### src/rtl/butterfly_job_scheduler_if.sv
// Control/stream handshake bundle between host/DMA, the job scheduler and the butterfly processor.
// master: the environment (host, DMA, processor); slave: the scheduler.
interface butterfly_job_scheduler_if #(
  parameter int unsigned LEN_W = 16,
  parameter int unsigned WB_W  = 16
);
  logic             cmd_vld;
  logic             cmd_rdy;
  logic             cmd_is_fft;
  logic [LEN_W-1:0] cmd_length;
  logic             cmd_bypass_p2s;
  logic [WB_W-1:0]  cmd_wbeats;

  logic             is_fft;
  logic [LEN_W-1:0] length;
  logic             is_bypass_p2s;

  logic             wgt_src_vld;
  logic             wgt_src_rdy;
  logic             wgt_dst_vld;

  logic             in_src_vld;
  logic             in_src_rdy;
  logic             proc_up_rdy;
  logic             proc_up_vld;
  logic             proc_dn_vld;

  logic             busy;
  logic             done;
  logic             err;

  modport master (
    output cmd_vld, cmd_is_fft, cmd_length, cmd_bypass_p2s, cmd_wbeats,
    output wgt_src_vld, in_src_vld, proc_up_rdy, proc_dn_vld,
    input  cmd_rdy, is_fft, length, is_bypass_p2s,
    input  wgt_src_rdy, wgt_dst_vld, in_src_rdy, proc_up_vld,
    input  busy, done, err
  );

  modport slave (
    input  cmd_vld, cmd_is_fft, cmd_length, cmd_bypass_p2s, cmd_wbeats,
    input  wgt_src_vld, in_src_vld, proc_up_rdy, proc_dn_vld,
    output cmd_rdy, is_fft, length, is_bypass_p2s,
    output wgt_src_rdy, wgt_dst_vld, in_src_rdy, proc_up_vld,
    output busy, done, err
  );
endinterface

### src/rtl/butterfly_job_scheduler.sv
// Sequences one butterfly job: IDLE -> WLOAD -> STREAM -> DRAIN -> DONE, holding job config stable.
// Optional DRAIN watchdog with sticky err is enabled by defining BFLY_SCHED_TIMEOUT_EN.
module butterfly_job_scheduler #(
  parameter int unsigned LEN_W   = 16,
  parameter int unsigned WB_W    = 16,
  parameter int unsigned TIMEOUT = 4096
) (
  input logic                      clk,
  input logic                      rst_n,
  butterfly_job_scheduler_if.slave bus
);

  typedef enum logic [2:0] {
    StIdle,
    StWload,
    StStream,
    StDrain,
    StDone
  } state_e;

  state_e           state_q, state_d;
  logic             is_fft_q, is_fft_d;
  logic             bypass_q, bypass_d;
  logic [LEN_W-1:0] length_q, length_d;
  logic [WB_W-1:0]  wbeats_q, wbeats_d;
  logic [WB_W-1:0]  wcnt_q, wcnt_d;
  logic [LEN_W-1:0] icnt_q, icnt_d;
  logic [LEN_W-1:0] ocnt_q, ocnt_d;

  logic wgt_open, in_open;
  logic wgt_fire, in_fire, out_take;
  logic timeout_hit;

  // Zero-beat phases pass nothing through, so their gates stay shut for the single cycle they last.
  assign wgt_open = (state_q == StWload) && (wbeats_q != '0);
  assign in_open  = (state_q == StStream) && (length_q != '0);

  assign wgt_fire = wgt_open & bus.wgt_src_vld;
  assign in_fire  = in_open & bus.in_src_vld & bus.proc_up_rdy;
  assign out_take = ((state_q == StStream) || (state_q == StDrain)) && bus.proc_dn_vld &&
                    (ocnt_q != length_q);

  always_comb begin
    state_d  = state_q;
    is_fft_d = is_fft_q;
    bypass_d = bypass_q;
    length_d = length_q;
    wbeats_d = wbeats_q;
    wcnt_d   = wgt_fire ? wcnt_q + WB_W'(1) : wcnt_q;
    icnt_d   = in_fire ? icnt_q + LEN_W'(1) : icnt_q;
    ocnt_d   = out_take ? ocnt_q + LEN_W'(1) : ocnt_q;

    unique case (state_q)
      StIdle: begin
        if (bus.cmd_vld) begin
          is_fft_d = bus.cmd_is_fft;
          bypass_d = bus.cmd_bypass_p2s;
          length_d = bus.cmd_length;
          wbeats_d = bus.cmd_wbeats;
          wcnt_d   = '0;
          icnt_d   = '0;
          ocnt_d   = '0;
          state_d  = StWload;
        end
      end
      StWload: begin
        if ((wbeats_q == '0) || (wgt_fire && (wcnt_d == wbeats_q))) begin
          state_d = StStream;
        end
      end
      StStream: begin
        if ((length_q == '0) || (in_fire && (icnt_d == length_q))) begin
          state_d = StDrain;
        end
      end
      StDrain: begin
        if ((ocnt_d == length_q) || timeout_hit) begin
          state_d = StDone;
        end
      end
      StDone: begin
        state_d = StIdle;
      end
      default: begin
        state_d = StIdle;
      end
    endcase
  end

  always_ff @(posedge clk) begin
    if (!rst_n) begin
      state_q  <= StIdle;
      is_fft_q <= 1'b0;
      bypass_q <= 1'b0;
      length_q <= '0;
      wbeats_q <= '0;
      wcnt_q   <= '0;
      icnt_q   <= '0;
      ocnt_q   <= '0;
    end else begin
      state_q  <= state_d;
      is_fft_q <= is_fft_d;
      bypass_q <= bypass_d;
      length_q <= length_d;
      wbeats_q <= wbeats_d;
      wcnt_q   <= wcnt_d;
      icnt_q   <= icnt_d;
      ocnt_q   <= ocnt_d;
    end
  end

`ifdef BFLY_SCHED_TIMEOUT_EN
  localparam int unsigned ToW = $clog2(TIMEOUT + 1);

  logic [ToW-1:0] idle_q, idle_d;
  logic           err_q, err_d;

  // idle_d counts cycles since the last output beat (or DRAIN entry), including this one, so
  // DONE lands exactly TIMEOUT cycles after the last beat.
  always_comb begin
    idle_d      = '0;
    timeout_hit = 1'b0;
    if ((state_q == StDrain) && !bus.proc_dn_vld) begin
      idle_d      = idle_q + ToW'(1);
      timeout_hit = (idle_d >= ToW'(TIMEOUT - 1)) && (ocnt_d != length_q);
    end
    err_d = err_q | timeout_hit;
  end

  always_ff @(posedge clk) begin
    if (!rst_n) begin
      idle_q <= '0;
      err_q  <= 1'b0;
    end else begin
      idle_q <= idle_d;
      err_q  <= err_d;
    end
  end

  assign bus.err = err_q;
`else
  logic unused_timeout;

  assign unused_timeout = ^TIMEOUT;
  assign timeout_hit    = 1'b0;
  assign bus.err        = 1'b0;
`endif

  assign bus.cmd_rdy       = (state_q == StIdle);
  assign bus.busy          = (state_q != StIdle);
  assign bus.done          = (state_q == StDone);
  assign bus.is_fft        = is_fft_q;
  assign bus.length        = length_q;
  assign bus.is_bypass_p2s = bypass_q;
  assign bus.wgt_src_rdy   = wgt_open;
  assign bus.wgt_dst_vld   = wgt_fire;
  assign bus.in_src_rdy    = in_open & bus.proc_up_rdy;
  assign bus.proc_up_vld   = in_open & bus.in_src_vld;

endmodule

### src/flat_wrapper.sv
// flat-port wrapper written by rule: the top's interface ports become plain ports
module butterfly_job_scheduler_flat 
#(
  parameter int unsigned LEN_W   = 16,
  parameter int unsigned WB_W    = 16,
  parameter int unsigned TIMEOUT = 4096
)
  (clk, rst_n, bus_cmd_vld, bus_cmd_is_fft, bus_cmd_length, bus_cmd_bypass_p2s, bus_cmd_wbeats, bus_wgt_src_vld, bus_in_src_vld, bus_proc_up_rdy, bus_proc_dn_vld, bus_cmd_rdy, bus_is_fft, bus_length, bus_is_bypass_p2s, bus_wgt_src_rdy, bus_wgt_dst_vld, bus_in_src_rdy, bus_proc_up_vld, bus_busy, bus_done, bus_err);
  butterfly_job_scheduler_if #(.LEN_W(LEN_W), .WB_W(WB_W)) bus_i ();
  input logic clk;
  input logic rst_n;
  input wire logic [$bits(bus_i.cmd_vld)-1:0] bus_cmd_vld;
  input wire logic [$bits(bus_i.cmd_is_fft)-1:0] bus_cmd_is_fft;
  input wire logic [$bits(bus_i.cmd_length)-1:0] bus_cmd_length;
  input wire logic [$bits(bus_i.cmd_bypass_p2s)-1:0] bus_cmd_bypass_p2s;
  input wire logic [$bits(bus_i.cmd_wbeats)-1:0] bus_cmd_wbeats;
  input wire logic [$bits(bus_i.wgt_src_vld)-1:0] bus_wgt_src_vld;
  input wire logic [$bits(bus_i.in_src_vld)-1:0] bus_in_src_vld;
  input wire logic [$bits(bus_i.proc_up_rdy)-1:0] bus_proc_up_rdy;
  input wire logic [$bits(bus_i.proc_dn_vld)-1:0] bus_proc_dn_vld;
  output wire logic [$bits(bus_i.cmd_rdy)-1:0] bus_cmd_rdy;
  output wire logic [$bits(bus_i.is_fft)-1:0] bus_is_fft;
  output wire logic [$bits(bus_i.length)-1:0] bus_length;
  output wire logic [$bits(bus_i.is_bypass_p2s)-1:0] bus_is_bypass_p2s;
  output wire logic [$bits(bus_i.wgt_src_rdy)-1:0] bus_wgt_src_rdy;
  output wire logic [$bits(bus_i.wgt_dst_vld)-1:0] bus_wgt_dst_vld;
  output wire logic [$bits(bus_i.in_src_rdy)-1:0] bus_in_src_rdy;
  output wire logic [$bits(bus_i.proc_up_vld)-1:0] bus_proc_up_vld;
  output wire logic [$bits(bus_i.busy)-1:0] bus_busy;
  output wire logic [$bits(bus_i.done)-1:0] bus_done;
  output wire logic [$bits(bus_i.err)-1:0] bus_err;
  assign bus_i.cmd_vld = bus_cmd_vld;
  assign bus_i.cmd_is_fft = bus_cmd_is_fft;
  assign bus_i.cmd_length = bus_cmd_length;
  assign bus_i.cmd_bypass_p2s = bus_cmd_bypass_p2s;
  assign bus_i.cmd_wbeats = bus_cmd_wbeats;
  assign bus_i.wgt_src_vld = bus_wgt_src_vld;
  assign bus_i.in_src_vld = bus_in_src_vld;
  assign bus_i.proc_up_rdy = bus_proc_up_rdy;
  assign bus_i.proc_dn_vld = bus_proc_dn_vld;
  assign bus_cmd_rdy = bus_i.cmd_rdy;
  assign bus_is_fft = bus_i.is_fft;
  assign bus_length = bus_i.length;
  assign bus_is_bypass_p2s = bus_i.is_bypass_p2s;
  assign bus_wgt_src_rdy = bus_i.wgt_src_rdy;
  assign bus_wgt_dst_vld = bus_i.wgt_dst_vld;
  assign bus_in_src_rdy = bus_i.in_src_rdy;
  assign bus_proc_up_vld = bus_i.proc_up_vld;
  assign bus_busy = bus_i.busy;
  assign bus_done = bus_i.done;
  assign bus_err = bus_i.err;
  butterfly_job_scheduler #(.LEN_W(LEN_W), .WB_W(WB_W), .TIMEOUT(TIMEOUT)) u_core (.clk(clk), .rst_n(rst_n), .bus(bus_i));
endmodule
### config.mk
export PLATFORM = ihp-sg13g2
export DESIGN_NAME = butterfly_job_scheduler_flat
export DESIGN_NICKNAME = d
export VERILOG_FILES = /design/src/rtl/butterfly_job_scheduler_if.sv /design/src/rtl/butterfly_job_scheduler.sv /design/src/flat_wrapper.sv
export SDC_FILE = /design/constraint.sdc
export NUM_CORES = 1
export LEC_CHECK = 0
export BUFFER_PORTS_ARGS = -buffer_cell sg13g2_buf_2
export CORE_MARGIN = 30
export CORE_UTILIZATION = 55
export CTS_BUF_LIST = sg13g2_buf_16
export DETAILED_ROUTE_END_ITERATION = 16
export GPL_TIMING_DRIVEN = 1
export PLACE_DENSITY_LB_ADDON = 0.1
export SLEW_MARGIN = 20
export SYNTH_ARGS = -nofsm -noshare
export SYNTH_HDL_FRONTEND = slang
export SYNTH_SLANG_ARGS = --single-unit
### constraint.sdc
create_clock -name clk -period 2 [get_ports clk]
set_clock_uncertainty 0.15 [all_clocks]
set_input_delay 0.1 -clock clk [delete_from_list [all_inputs] [get_ports clk]]
set_output_delay 0.1 -clock clk [all_outputs]
set_load 0.03 [all_outputs]
==> results.py, run 1 <==
metrics = {
    "global_route": {
        "grt_overflow": 0,
        "grt_max_degree": 17,
        "track_usage_pct": 8.71,
        "grt_pass1_vias": 6078,
        "antenna_found_initial": 0,
        "grt_pass1_wl_um": 40100,
    },
    "worst_setup_path": {
        "worstPathRequired_ns": 1.95,
        "startpoint_type": "register",
        "cp_max_fo": 3,
        "arrival_ns": 2.13,
        "worstSetupPathType": "register to register",
        "worst_setup_path_end_kind": "register",
    },
    "floorplanning": {
        "die_w_um": 201,
        "die-area_um2": 40500,
        "io_pins": 67,
        "initial_core_util_pct": 55.9,
        "core_area_um2": 19700,
        "num_rows": 37,
        "die_h_um": 201,
        "n_tap_cell": 0,
    },
    "timing": {
        "fmax_mhz": 457,
        "hold_viol": 0,
        "setup-tns-final_ns": -0.543,
        "slew_headroom_pct": 89.5,
        "tightest_slew_ns": 0.262,
        "setup_violations": 3,
        "finalMaxSlewViolations": 0,
        "post-route-period-util_pct": 109,
        "period_minus_slack_ns": 2.19,
        "drv_fanout": 1,
        "fin_ws_ns": -0.188,
        "rsz0062_at_grt": "true",
    },
    "cts": {
        "clock-sinks": 85,
        "root_buffer": "buf_16",
        "clk_pin_slew_ns": 0.03,
        "clockBufferDepth": 2,
        "cts_max_level": 4,
        "cts_buffers": 17,
        "cts_tree": "built",
        "clkLatencyLatePin_ns": 0.21,
    },
    "worst_hold_path": {
        "hold_path.class": "primary input to register",
    },
    "placed_design": {
        "io_buffers": 65,
        "place_area_um2": 13200,
        "gp_congestion": 0.518,
        "dp_slack_ns": -0.297,
        "place_hpwl_um": 20700,
    },
    "power": {
        "power-per-cell-area_nw_per_um2": 412,
        "vdd_drop_max_mv": 7.38,
        "power.leakage_nw": 406,
    },
    "route": {
        "first_pass_iters": 5,
        "final_antenna_net_count": 0,
        "wl_per_cell_um": 23.5,
        "drtIter0Drc": 399,
        "drc": 0,
        "wirelength_um": 25900,
        "vias": 6257,
        "via_per_inst": 5.67,
    },
    "cells_and_area": {
        "diodes": 0,
        "regArea_um2": 4190,
        "drive_gt1_share_pct": 12.1,
        "design_area_um2": 14700,
        "multiInputGateArea_um2": 6070,
        "syn2layout_area_growth_pct": 34.1,
        "fill_cells": 873,
        "fin_nets": 1131,
    },
    "outcome": {
        "outcome": "finished with violations",
        "failed_checks": "fanout limit, setup timing",
    },
    "logic_synthesis": {
        "yosysSeqAreaShare_pct": 37.9,
        "synth_cells": 721,
        "syn_area_um2": 11000,
        "syn_avg_cell_area_um2": 15.2,
        "ys_ff_latch": 85,
        "ys.flop_type": "dfrbpq_1",
        "synth.distinct_cells": 35,
        "synth_warnings": 1,
    },
    "run": {
        "drv_cap": 0,
    },
}
## critical path: stages, from the launching register on
cell	delay, ns
dfrbpq_1	0.22
xnor2_1	0.16
nand4_1	0.18
or4_1	0.27
and4_2	0.13
mux2_1	0.13
a22oi_1	0.16
nand4_1	0.18
o21ai_1	0.15
nand3_1	0.17
mux2_1	0.17
## per-stage QoR
stage	total power, mW	std cells	util (%)	hold WS [ns]
after floorplan	3.65	805	-	0.112
after global placement	4.11	1022	66.9	0.182
after detailed placement	4.15	1022	66.9	0.188
after CTS	6.07	1091	74.4	0.0000201
after global routing	6.32	1103	74.9	0.00236
final	6.08	1103	74.9	0.0160
## cells in the mapped netlist, types with 6 or more instances
cell	instances	area share (%)
o21ai_1	25	2.1
nand3_1	30	2.5
nand3b_1	13	1.5
nor2_1	82	5.4
buf_4	12	1.6
xnor2_1	47	6.2
a21oi_1	16	1.3
and2_1	59	4.9
xor2_1	28	3.7
nor2b_1	22	1.8
or2_1	6	0.50
nand4_1	28	2.8
and3_1	7	0.81
a22oi_1	8	0.79
buf_8	7	1.5
nand2b_1	16	1.3
and4_1	11	1.5
a221oi_1	10	1.3
dfrbpq_1	85	38
buf_2	10	0.83
a21o_1	6	0.69
nor4_2	6	1.2
nor4_1	14	1.4
inv_1	25	1.2
nand2_1	37	2.4
buf_1	32	2.1
nor3_1	19	1.6
mux2_1	45	7.4
## per-layer routing
metal	share of wire, %	wire length, µm	vias to the layer above	track usage, %
Metal1	-	-	3196	-
Metal5	0.0039	1	-	0
Metal4	7.3	1900	2	0.411
Metal3	37	9500	294	11.6
Metal2	56	14500	2765	24.3
## power breakdown
part           total (mW)  internal (mW)  switching, mW
combinational        1.68          0.807          0.875
sequential           2.57           2.49         0.0729
clock                1.83           1.25          0.580
total                6.08           4.55           1.53
## worst paths after layout
check | from | end | slack (ns) | cells past startpoint
max | u_core.ocnt_q[3]$_SDFF_PN0_ | u_core.state_q[0]$_SDFFE_PN0P_ | -0.19 | 10
min | bus_cmd_length[0] | u_core.bus.length[0]$_SDFFE_PN0P_ | 0.02 | 3
max reg2reg | u_core.ocnt_q[3]$_SDFF_PN0_ | u_core.state_q[0]$_SDFFE_PN0P_ | -0.19 | 10
min reg2reg | u_core.icnt_q[0]$_SDFF_PN0_ | u_core.icnt_q[0]$_SDFF_PN0_ | 0.20 | 2
## state kept, by name, summed over array words and instances (netlist names)
signal	flops
u_core.bus.is_bypass_p2s	1
u_core.bus.is_fft	1
u_core.bus.length	16
u_core.icnt_q	16
u_core.ocnt_q	16
u_core.state_q	3
u_core.wbeats_q	16
u_core.wcnt_q	16
## cell usage in the layout (no fill, tap or decap), types with 17 or more instances in the layout
cell,netlist,layout
nor3_1,19,19
mux2_1,45,45
nand2_1,37,37
inv_1,25,40
nand3_1,30,30
nor2_1,82,80
dlygate4sd3_1,0,31
dfrbpq_1,85,73
nor2b_1,22,22
and2_1,59,59
xor2_1,28,28
xnor2_1,47,47
buf_16,0,17
nand4_1,28,28
tiehi,1,85
buf_2,10,81
o21ai_1,25,25
buf_1,32,209
## timing repair
item                       in CTS  in global routing
resized for setup              10                  4
hold buffers                   31                  0
setup buffers                   6                 12
setup endpoints to repair       3                  3
pin swaps                       9                 18
hold endpoints to repair       31                  0
## layout make-up
class | instances | area share, %
clock inverters | 15 | 0.554
clock buffers | 17 | 5.23
multi-input cells | 548 | 41.2
tie cells | 86 | 4.24
flip-flops and latches | 85 | 28.4
inverters | 25 | 0.923
repair buffers | 327 | 19.5
## kinds of logic after synthesis
group | after synthesis | synth area share (%)
xor gates and xnor gates | 75 | 9.91
AOI/OAI and AO/OA | 65 | 6.19
buffers and inverters | 86 | 7.26
other | 2 | 0.132
DFF | 85 | 37.9
and+or+nand+nor | 362 | 31.0
muxes | 46 | 7.61
Power figures use the tool's default switching activity.
==> run 2, diff against run 1 <==
==> constraint.sdc (replaced) <==
create_clock -name clk -period 2 [get_ports clk]
set_clock_uncertainty 0.15 [all_clocks]
set_input_delay 0 -clock clk [delete_from_list [all_inputs] [get_ports clk]]
set_output_delay 0 -clock clk [all_outputs]
set_load 0.03 [all_outputs]
==> results.py, run 2 (synthesis results as in run 1) <==
metrics = {
    "cells_and_area": {
        "fill_cells": 872,
        "drive_gt1_share_pct": 13.2,
        "final_core_util_pct": 75.3,
        "design_area_um2": 14800,
        "layout_common_cells": "buf_1, buf_2, tiehi",
        "regArea_um2": 4190,
        "final_common_cell": "buf_1",
        "diodes": 0,
        "fin_nets": 1126,
        "multiInputGateArea_um2": 6080,
        "syn2layout_area_growth_pct": 34.7,
    },
    "worst_setup_path": {
        "max_stage_delay_ns": 0.29,
        "startpoint_type": "register",
        "worstPathRequired_ns": 1.95,
        "worstSetupPathType": "register to register",
        "arrival_ns": 2.11,
        "cpMaxStageDelayCell": "or4_1",
        "cp_max_fo": 5,
        "crit_chain": "xnor2_1 > nand4_1 > or4_1 > nand3_1 > xor2_1 > mux2_1 > nand4_1 > o21ai_1 > nand3_1 > mux2_1",
        "worst_setup_path_end_kind": "register",
    },
    "global_route": {
        "grt_use_metal3_pct": 11.6,
        "use_metal4_pct": 1.03,
        "grt_overflow": 0,
        "grt_max_degree": 17,
        "top_usage_layer": "Metal2",
        "antenna_found_initial": 0,
        "grt_pass1_vias": 6186,
        "track_usage_pct": 8.90,
        "metal2_usage_pct": 24.6,
        "grt_pass1_wl_um": 40600,
    },
    "power": {
        "power.leakage_nw": 402,
        "power-per-cell-area_nw_per_um2": 412,
        "vdd_drop_max_mv": 7.17,
        "p_total_mw": 6.10,
    },
    "floorplanning": {
        "n_tap_cell": 0,
        "die-area_um2": 40500,
        "initial_core_util_pct": 55.9,
        "die_h_um": 201,
        "io_pins": 67,
        "num_rows": 37,
        "die_w_um": 201,
        "core_area_um2": 19700,
    },
    "route": {
        "vias": 6271,
        "drtIter0Drc": 389,
        "drc": 0,
        "via_per_inst": 5.71,
        "wl_per_cell_um": 24.3,
        "wirelength_um": 26700,
        "first_pass_iters": 4,
        "final_antenna_net_count": 0,
    },
    "timing": {
        "finalMaxSlewViolations": 0,
        "hold_viol": 0,
        "setup_violations": 3,
        "tightest_slew_ns": 0.288,
        "setup-tns-final_ns": -0.383,
        "period_minus_slack_ns": 2.16,
        "rsz0062_at_grt": "true",
        "drv_fanout": 1,
        "fmax_mhz": 464,
        "fin_ws_ns": -0.156,
        "post-route-period-util_pct": 108,
        "slew_headroom_pct": 88.5,
    },
    "placed_design": {
        "place_area_um2": 13200,
        "io_buffers": 65,
        "gp_congestion": 0.508,
        "place_hpwl_um": 20800,
    },
    "outcome": {
        "failed_checks": "fanout limit, setup timing",
        "outcome": "finished with violations",
    },
    "cts": {
        "cts_tree": "built",
        "clk_pin_slew_ns": 0.03,
        "cts_buffers": 17,
        "root_buffer": "buf_16",
        "clock-sinks": 85,
        "cts_max_level": 4,
        "clkLatencyLatePin_ns": 0.22,
        "clockBufferDepth": 2,
    },
    "worst_hold_path": {
        "hold_path.class": "primary input to register",
    },
    "run": {
        "drv_cap": 0,
    },
}
## run 2: power breakdown
group	switching, mW	internal [mW]
clock network	0.586	1.25
registers	0.0749	2.50
logic	0.883	0.810
## run 2: what timing repair did
| action | CTS | global route |
|---|---|---|
| pin swaps | 6 | 15 |
| resized for setup | 4 | 12 |
| setup buffers | 3 | 6 |
| gates cloned | 0 | 0 |
| hold buffers | 37 | 0 |
| hold endpoints to repair | 40 | 0 |
| setup endpoints to repair | 3 | 3 |
## run 2: layout make-up
cell class / count / area share (%)
Sequential cell: 85 / 28.3
Inverter: 25 / 0.919
Clock inverter: 15 / 0.551
Tie cell: 86 / 4.22
Clock buffer: 17 / 5.21
Multi-Input combinational cell: 548 / 41.1
Timing Repair Buffer: 322 / 19.8
## run 2: routing by layer
metal | vias up | routed length (µm)
Metal1 | 3185 | -
Metal2 | 2782 | 14800
Metal3 | 296 | 9640
Metal4 | 8 | 2210
Metal5 | - | 37
## run 2: worst paths after layout
path	cells after the start	slack, ns	to	from
min	6	0.07	u_core.wcnt_q[3]$_SDFF_PN0_	bus_wgt_src_vld
max	10	-0.16	u_core.state_q[0]$_SDFFE_PN0P_	u_core.bus.length[6]$_SDFFE_PN0P_
max reg2reg	10	-0.16	u_core.state_q[0]$_SDFFE_PN0P_	u_core.bus.length[6]$_SDFFE_PN0P_
min reg2reg	2	0.20	u_core.icnt_q[0]$_SDFF_PN0_	u_core.icnt_q[0]$_SDFF_PN0_
## run 2: worst max-delay path: cells and delay by family, from the launching register on
family | cells | cell delay (ns)
AND/OR/NAND/NOR | 5 | 0.93
flip-flops | 1 | 0.24
multiplexers | 2 | 0.30
XOR/XNOR | 2 | 0.26
AO/OA/AOI/OAI | 1 | 0.15
## run 2: metrics by stage
stage / hold WS, ns / setup slack, ns / std cells
finish: 0.0701 / -0.156 / 1098
detailed placement: 0.0478 / -0.220 / 1020
floorplan: -0.0313 / 0.00140 / 805
global placement: 0.0370 / -0.241 / 1020
global route: 0.0952 / -0.285 / 1098
CTS: 0.0276 / -0.155 / 1092
==> run 3, diff against run 2 <==
--- a/config.mk
+++ b/config.mk
@@ -6,8 +6,10 @@
 export NUM_CORES = 1
 export LEC_CHECK = 0
 export BUFFER_PORTS_ARGS = -buffer_cell sg13g2_buf_2
+export CELL_PAD_IN_SITES_DETAIL_PLACEMENT = 1
+export CELL_PAD_IN_SITES_GLOBAL_PLACEMENT = 1
 export CORE_MARGIN = 30
-export CORE_UTILIZATION = 55
+export CORE_UTILIZATION = 43
 export CTS_BUF_LIST = sg13g2_buf_16
 export DETAILED_ROUTE_END_ITERATION = 16
 export GPL_TIMING_DRIVEN = 1
==> results.py, run 3 (synthesis results as in run 1) <==
metrics = {
    "outcome": {
        "outcome": "finished with violations",
        "failed_checks": "fanout limit, setup timing",
    },
    "worst_setup_path": {
        "worstSetupPathType": "register to register",
        "cp_max_fo": 4,
        "arrival_ns": 2.27,
        "startpoint_type": "register",
        "worstPathRequired_ns": 1.95,
        "worst_setup_path_end_kind": "register",
    },
    "worst_hold_path": {
        "hold_path.class": "primary input to register",
    },
    "cts": {
        "clock-sinks": 85,
        "clkLatencyLatePin_ns": 0.22,
        "clockBufferDepth": 2,
        "cts_tree": "built",
        "cts_max_level": 4,
        "clk_pin_slew_ns": 0.03,
        "cts_buffers": 17,
        "root_buffer": "buf_16",
    },
    "timing": {
        "hold-worst-slack_ns": 0.0333,
        "tightest_slew_ns": 0.264,
        "setup_violations": 4,
        "fmax_mhz": 431,
        "drv_fanout": 1,
        "period_minus_slack_ns": 2.32,
        "post-route-period-util_pct": 116,
        "slew_headroom_pct": 89.5,
        "rsz0062_at_grt": "true",
        "hold_viol": 0,
        "fin_ws_ns": -0.323,
        "finalMaxSlewViolations": 0,
        "setup-tns-final_ns": -1.19,
    },
    "route": {
        "wl_metal4_um": 1330,
        "wirelength_um": 29900,
        "drtIter0Drc": 370,
        "final_antenna_net_count": 0,
        "wl_metal3_um": 10800,
        "drc": 0,
        "first_pass_iters": 4,
        "routedLengthmetal2_um": 17800,
        "vias": 6317,
        "wl_per_cell_um": 26.3,
        "via_per_inst": 5.54,
    },
    "run": {
        "drv_cap": 0,
    },
    "cells_and_area": {
        "fin_cells": 1140,
        "design_area_um2": 15100,
        "diodes": 0,
        "drive_gt1_share_pct": 12.2,
        "fill_cells": 1815,
        "layout_common_cells": "buf_1, buf_2, tiehi",
        "final_core_util_pct": 59.5,
        "syn2layout_area_growth_pct": 37.0,
        "fin_nets": 1168,
        "final_common_cell": "buf_1",
    },
    "global_route": {
        "antenna_found_initial": 0,
        "track_usage_pct": 8.24,
        "grt_overflow": 0,
        "grt_pass1_wl_um": 45800,
        "grt_max_degree": 17,
        "grt_pass1_vias": 6593,
    },
    "placed_design": {
        "dpl.cell_count": 1042,
        "place_area_um2": 13300,
        "place_hpwl_um": 23300,
        "io_buffers": 65,
        "dp_slack_ns": -0.344,
        "gp_congestion": 0.524,
    },
    "floorplanning": {
        "die_h_um": 220,
        "die-area_um2": 48300,
        "num_rows": 42,
        "die_w_um": 220,
        "io_pins": 67,
        "core_area_um2": 25300,
        "initial_core_util_pct": 43.4,
        "n_tap_cell": 0,
    },
    "power": {
        "vdd_drop_max_mv": 7.80,
        "power-per-cell-area_nw_per_um2": 408,
        "p_total_mw": 6.15,
        "power.leakage_nw": 597,
    },
}
-- run 3: cell types whose count changed in the layout (fill, tap and decap cells not counted), moves of 2 or more --
| cell | before | now |
|---|---|---|
| dlygate4sd3_1 | 37 | 35 |
| nor3_1 | 17 | 19 |
| nor4_1 | 10 | 12 |
| nor4_2 | 10 | 8 |
| buf_2 | 85 | 87 |
| buf_4 | 7 | 4 |
| buf_1 | 190 | 234 |
| nor3_2 | 4 | 2 |
-- run 3: worst paths after layout --
check	slack, ns	endpoint	cells past startpoint	from
hold reg to reg	0.19	u_core.ocnt_q[8]$_SDFF_PN0_	2	u_core.ocnt_q[8]$_SDFF_PN0_
setup / recovery	-0.32	u_core.state_q[2]$_SDFFE_PN0P_	14	u_core.ocnt_q[2]$_SDFF_PN0_
hold / removal	0.03	u_core.icnt_q[0]$_SDFF_PN0_	5	bus_in_src_vld
setup reg to reg	-0.32	u_core.state_q[2]$_SDFFE_PN0P_	14	u_core.ocnt_q[2]$_SDFF_PN0_
-- run 3: power by group --
part           internal, mW  total (mW)  switching [mW]
combinational         0.820        1.73           0.914
sequential             2.49        2.58          0.0808
clock                  1.25        1.84           0.588
-- run 3: what timing repair did --
| item | in CTS | in global routing |
|---|---|---|
| hold endpoints to repair | 34 | 0 |
| pin swaps | 20 | 10 |
| setup endpoints to repair | 3 | 5 |
| resized for setup | 9 | 8 |
| hold buffers | 35 | 0 |
| setup buffers | 23 | 9 |
-- run 3: per-layer routing --
layer	track usage, %	vias up	share of wire, %
Metal1	-	3274	-
Metal2	22.8	2880	59
Metal3	11.0	161	36
Metal4	0.580	2	4.4
Metal5	0	-	0.0067
-- run 3: cell type report --
class | instances | area, µm² | area share, %
multi-input cells | 548 | 6040 | 40.1
inverters | 25 | 136 | 0.904
tie cells | 86 | 624 | 4.15
flip-flops and latches | 85 | 4190 | 27.8
repair buffers | 364 | 3210 | 21.3
clock buffers | 17 | 771 | 5.12
clock inverters | 15 | 81.6 | 0.542
-- run 3: critical path, cell delays in order, from the launching register on --
cell      delay [ns]
dfrbpq_1        0.21
buf_1           0.09
xnor2_1         0.10
nand4_1         0.16
buf_2           0.12
nor4_2          0.17
buf_2           0.13
nor4_1          0.06
xnor2_1         0.15
a22oi_1         0.12
nand4_1         0.20
o21ai_1         0.19
nand3_1         0.18
buf_1           0.12
nor2_2          0.06
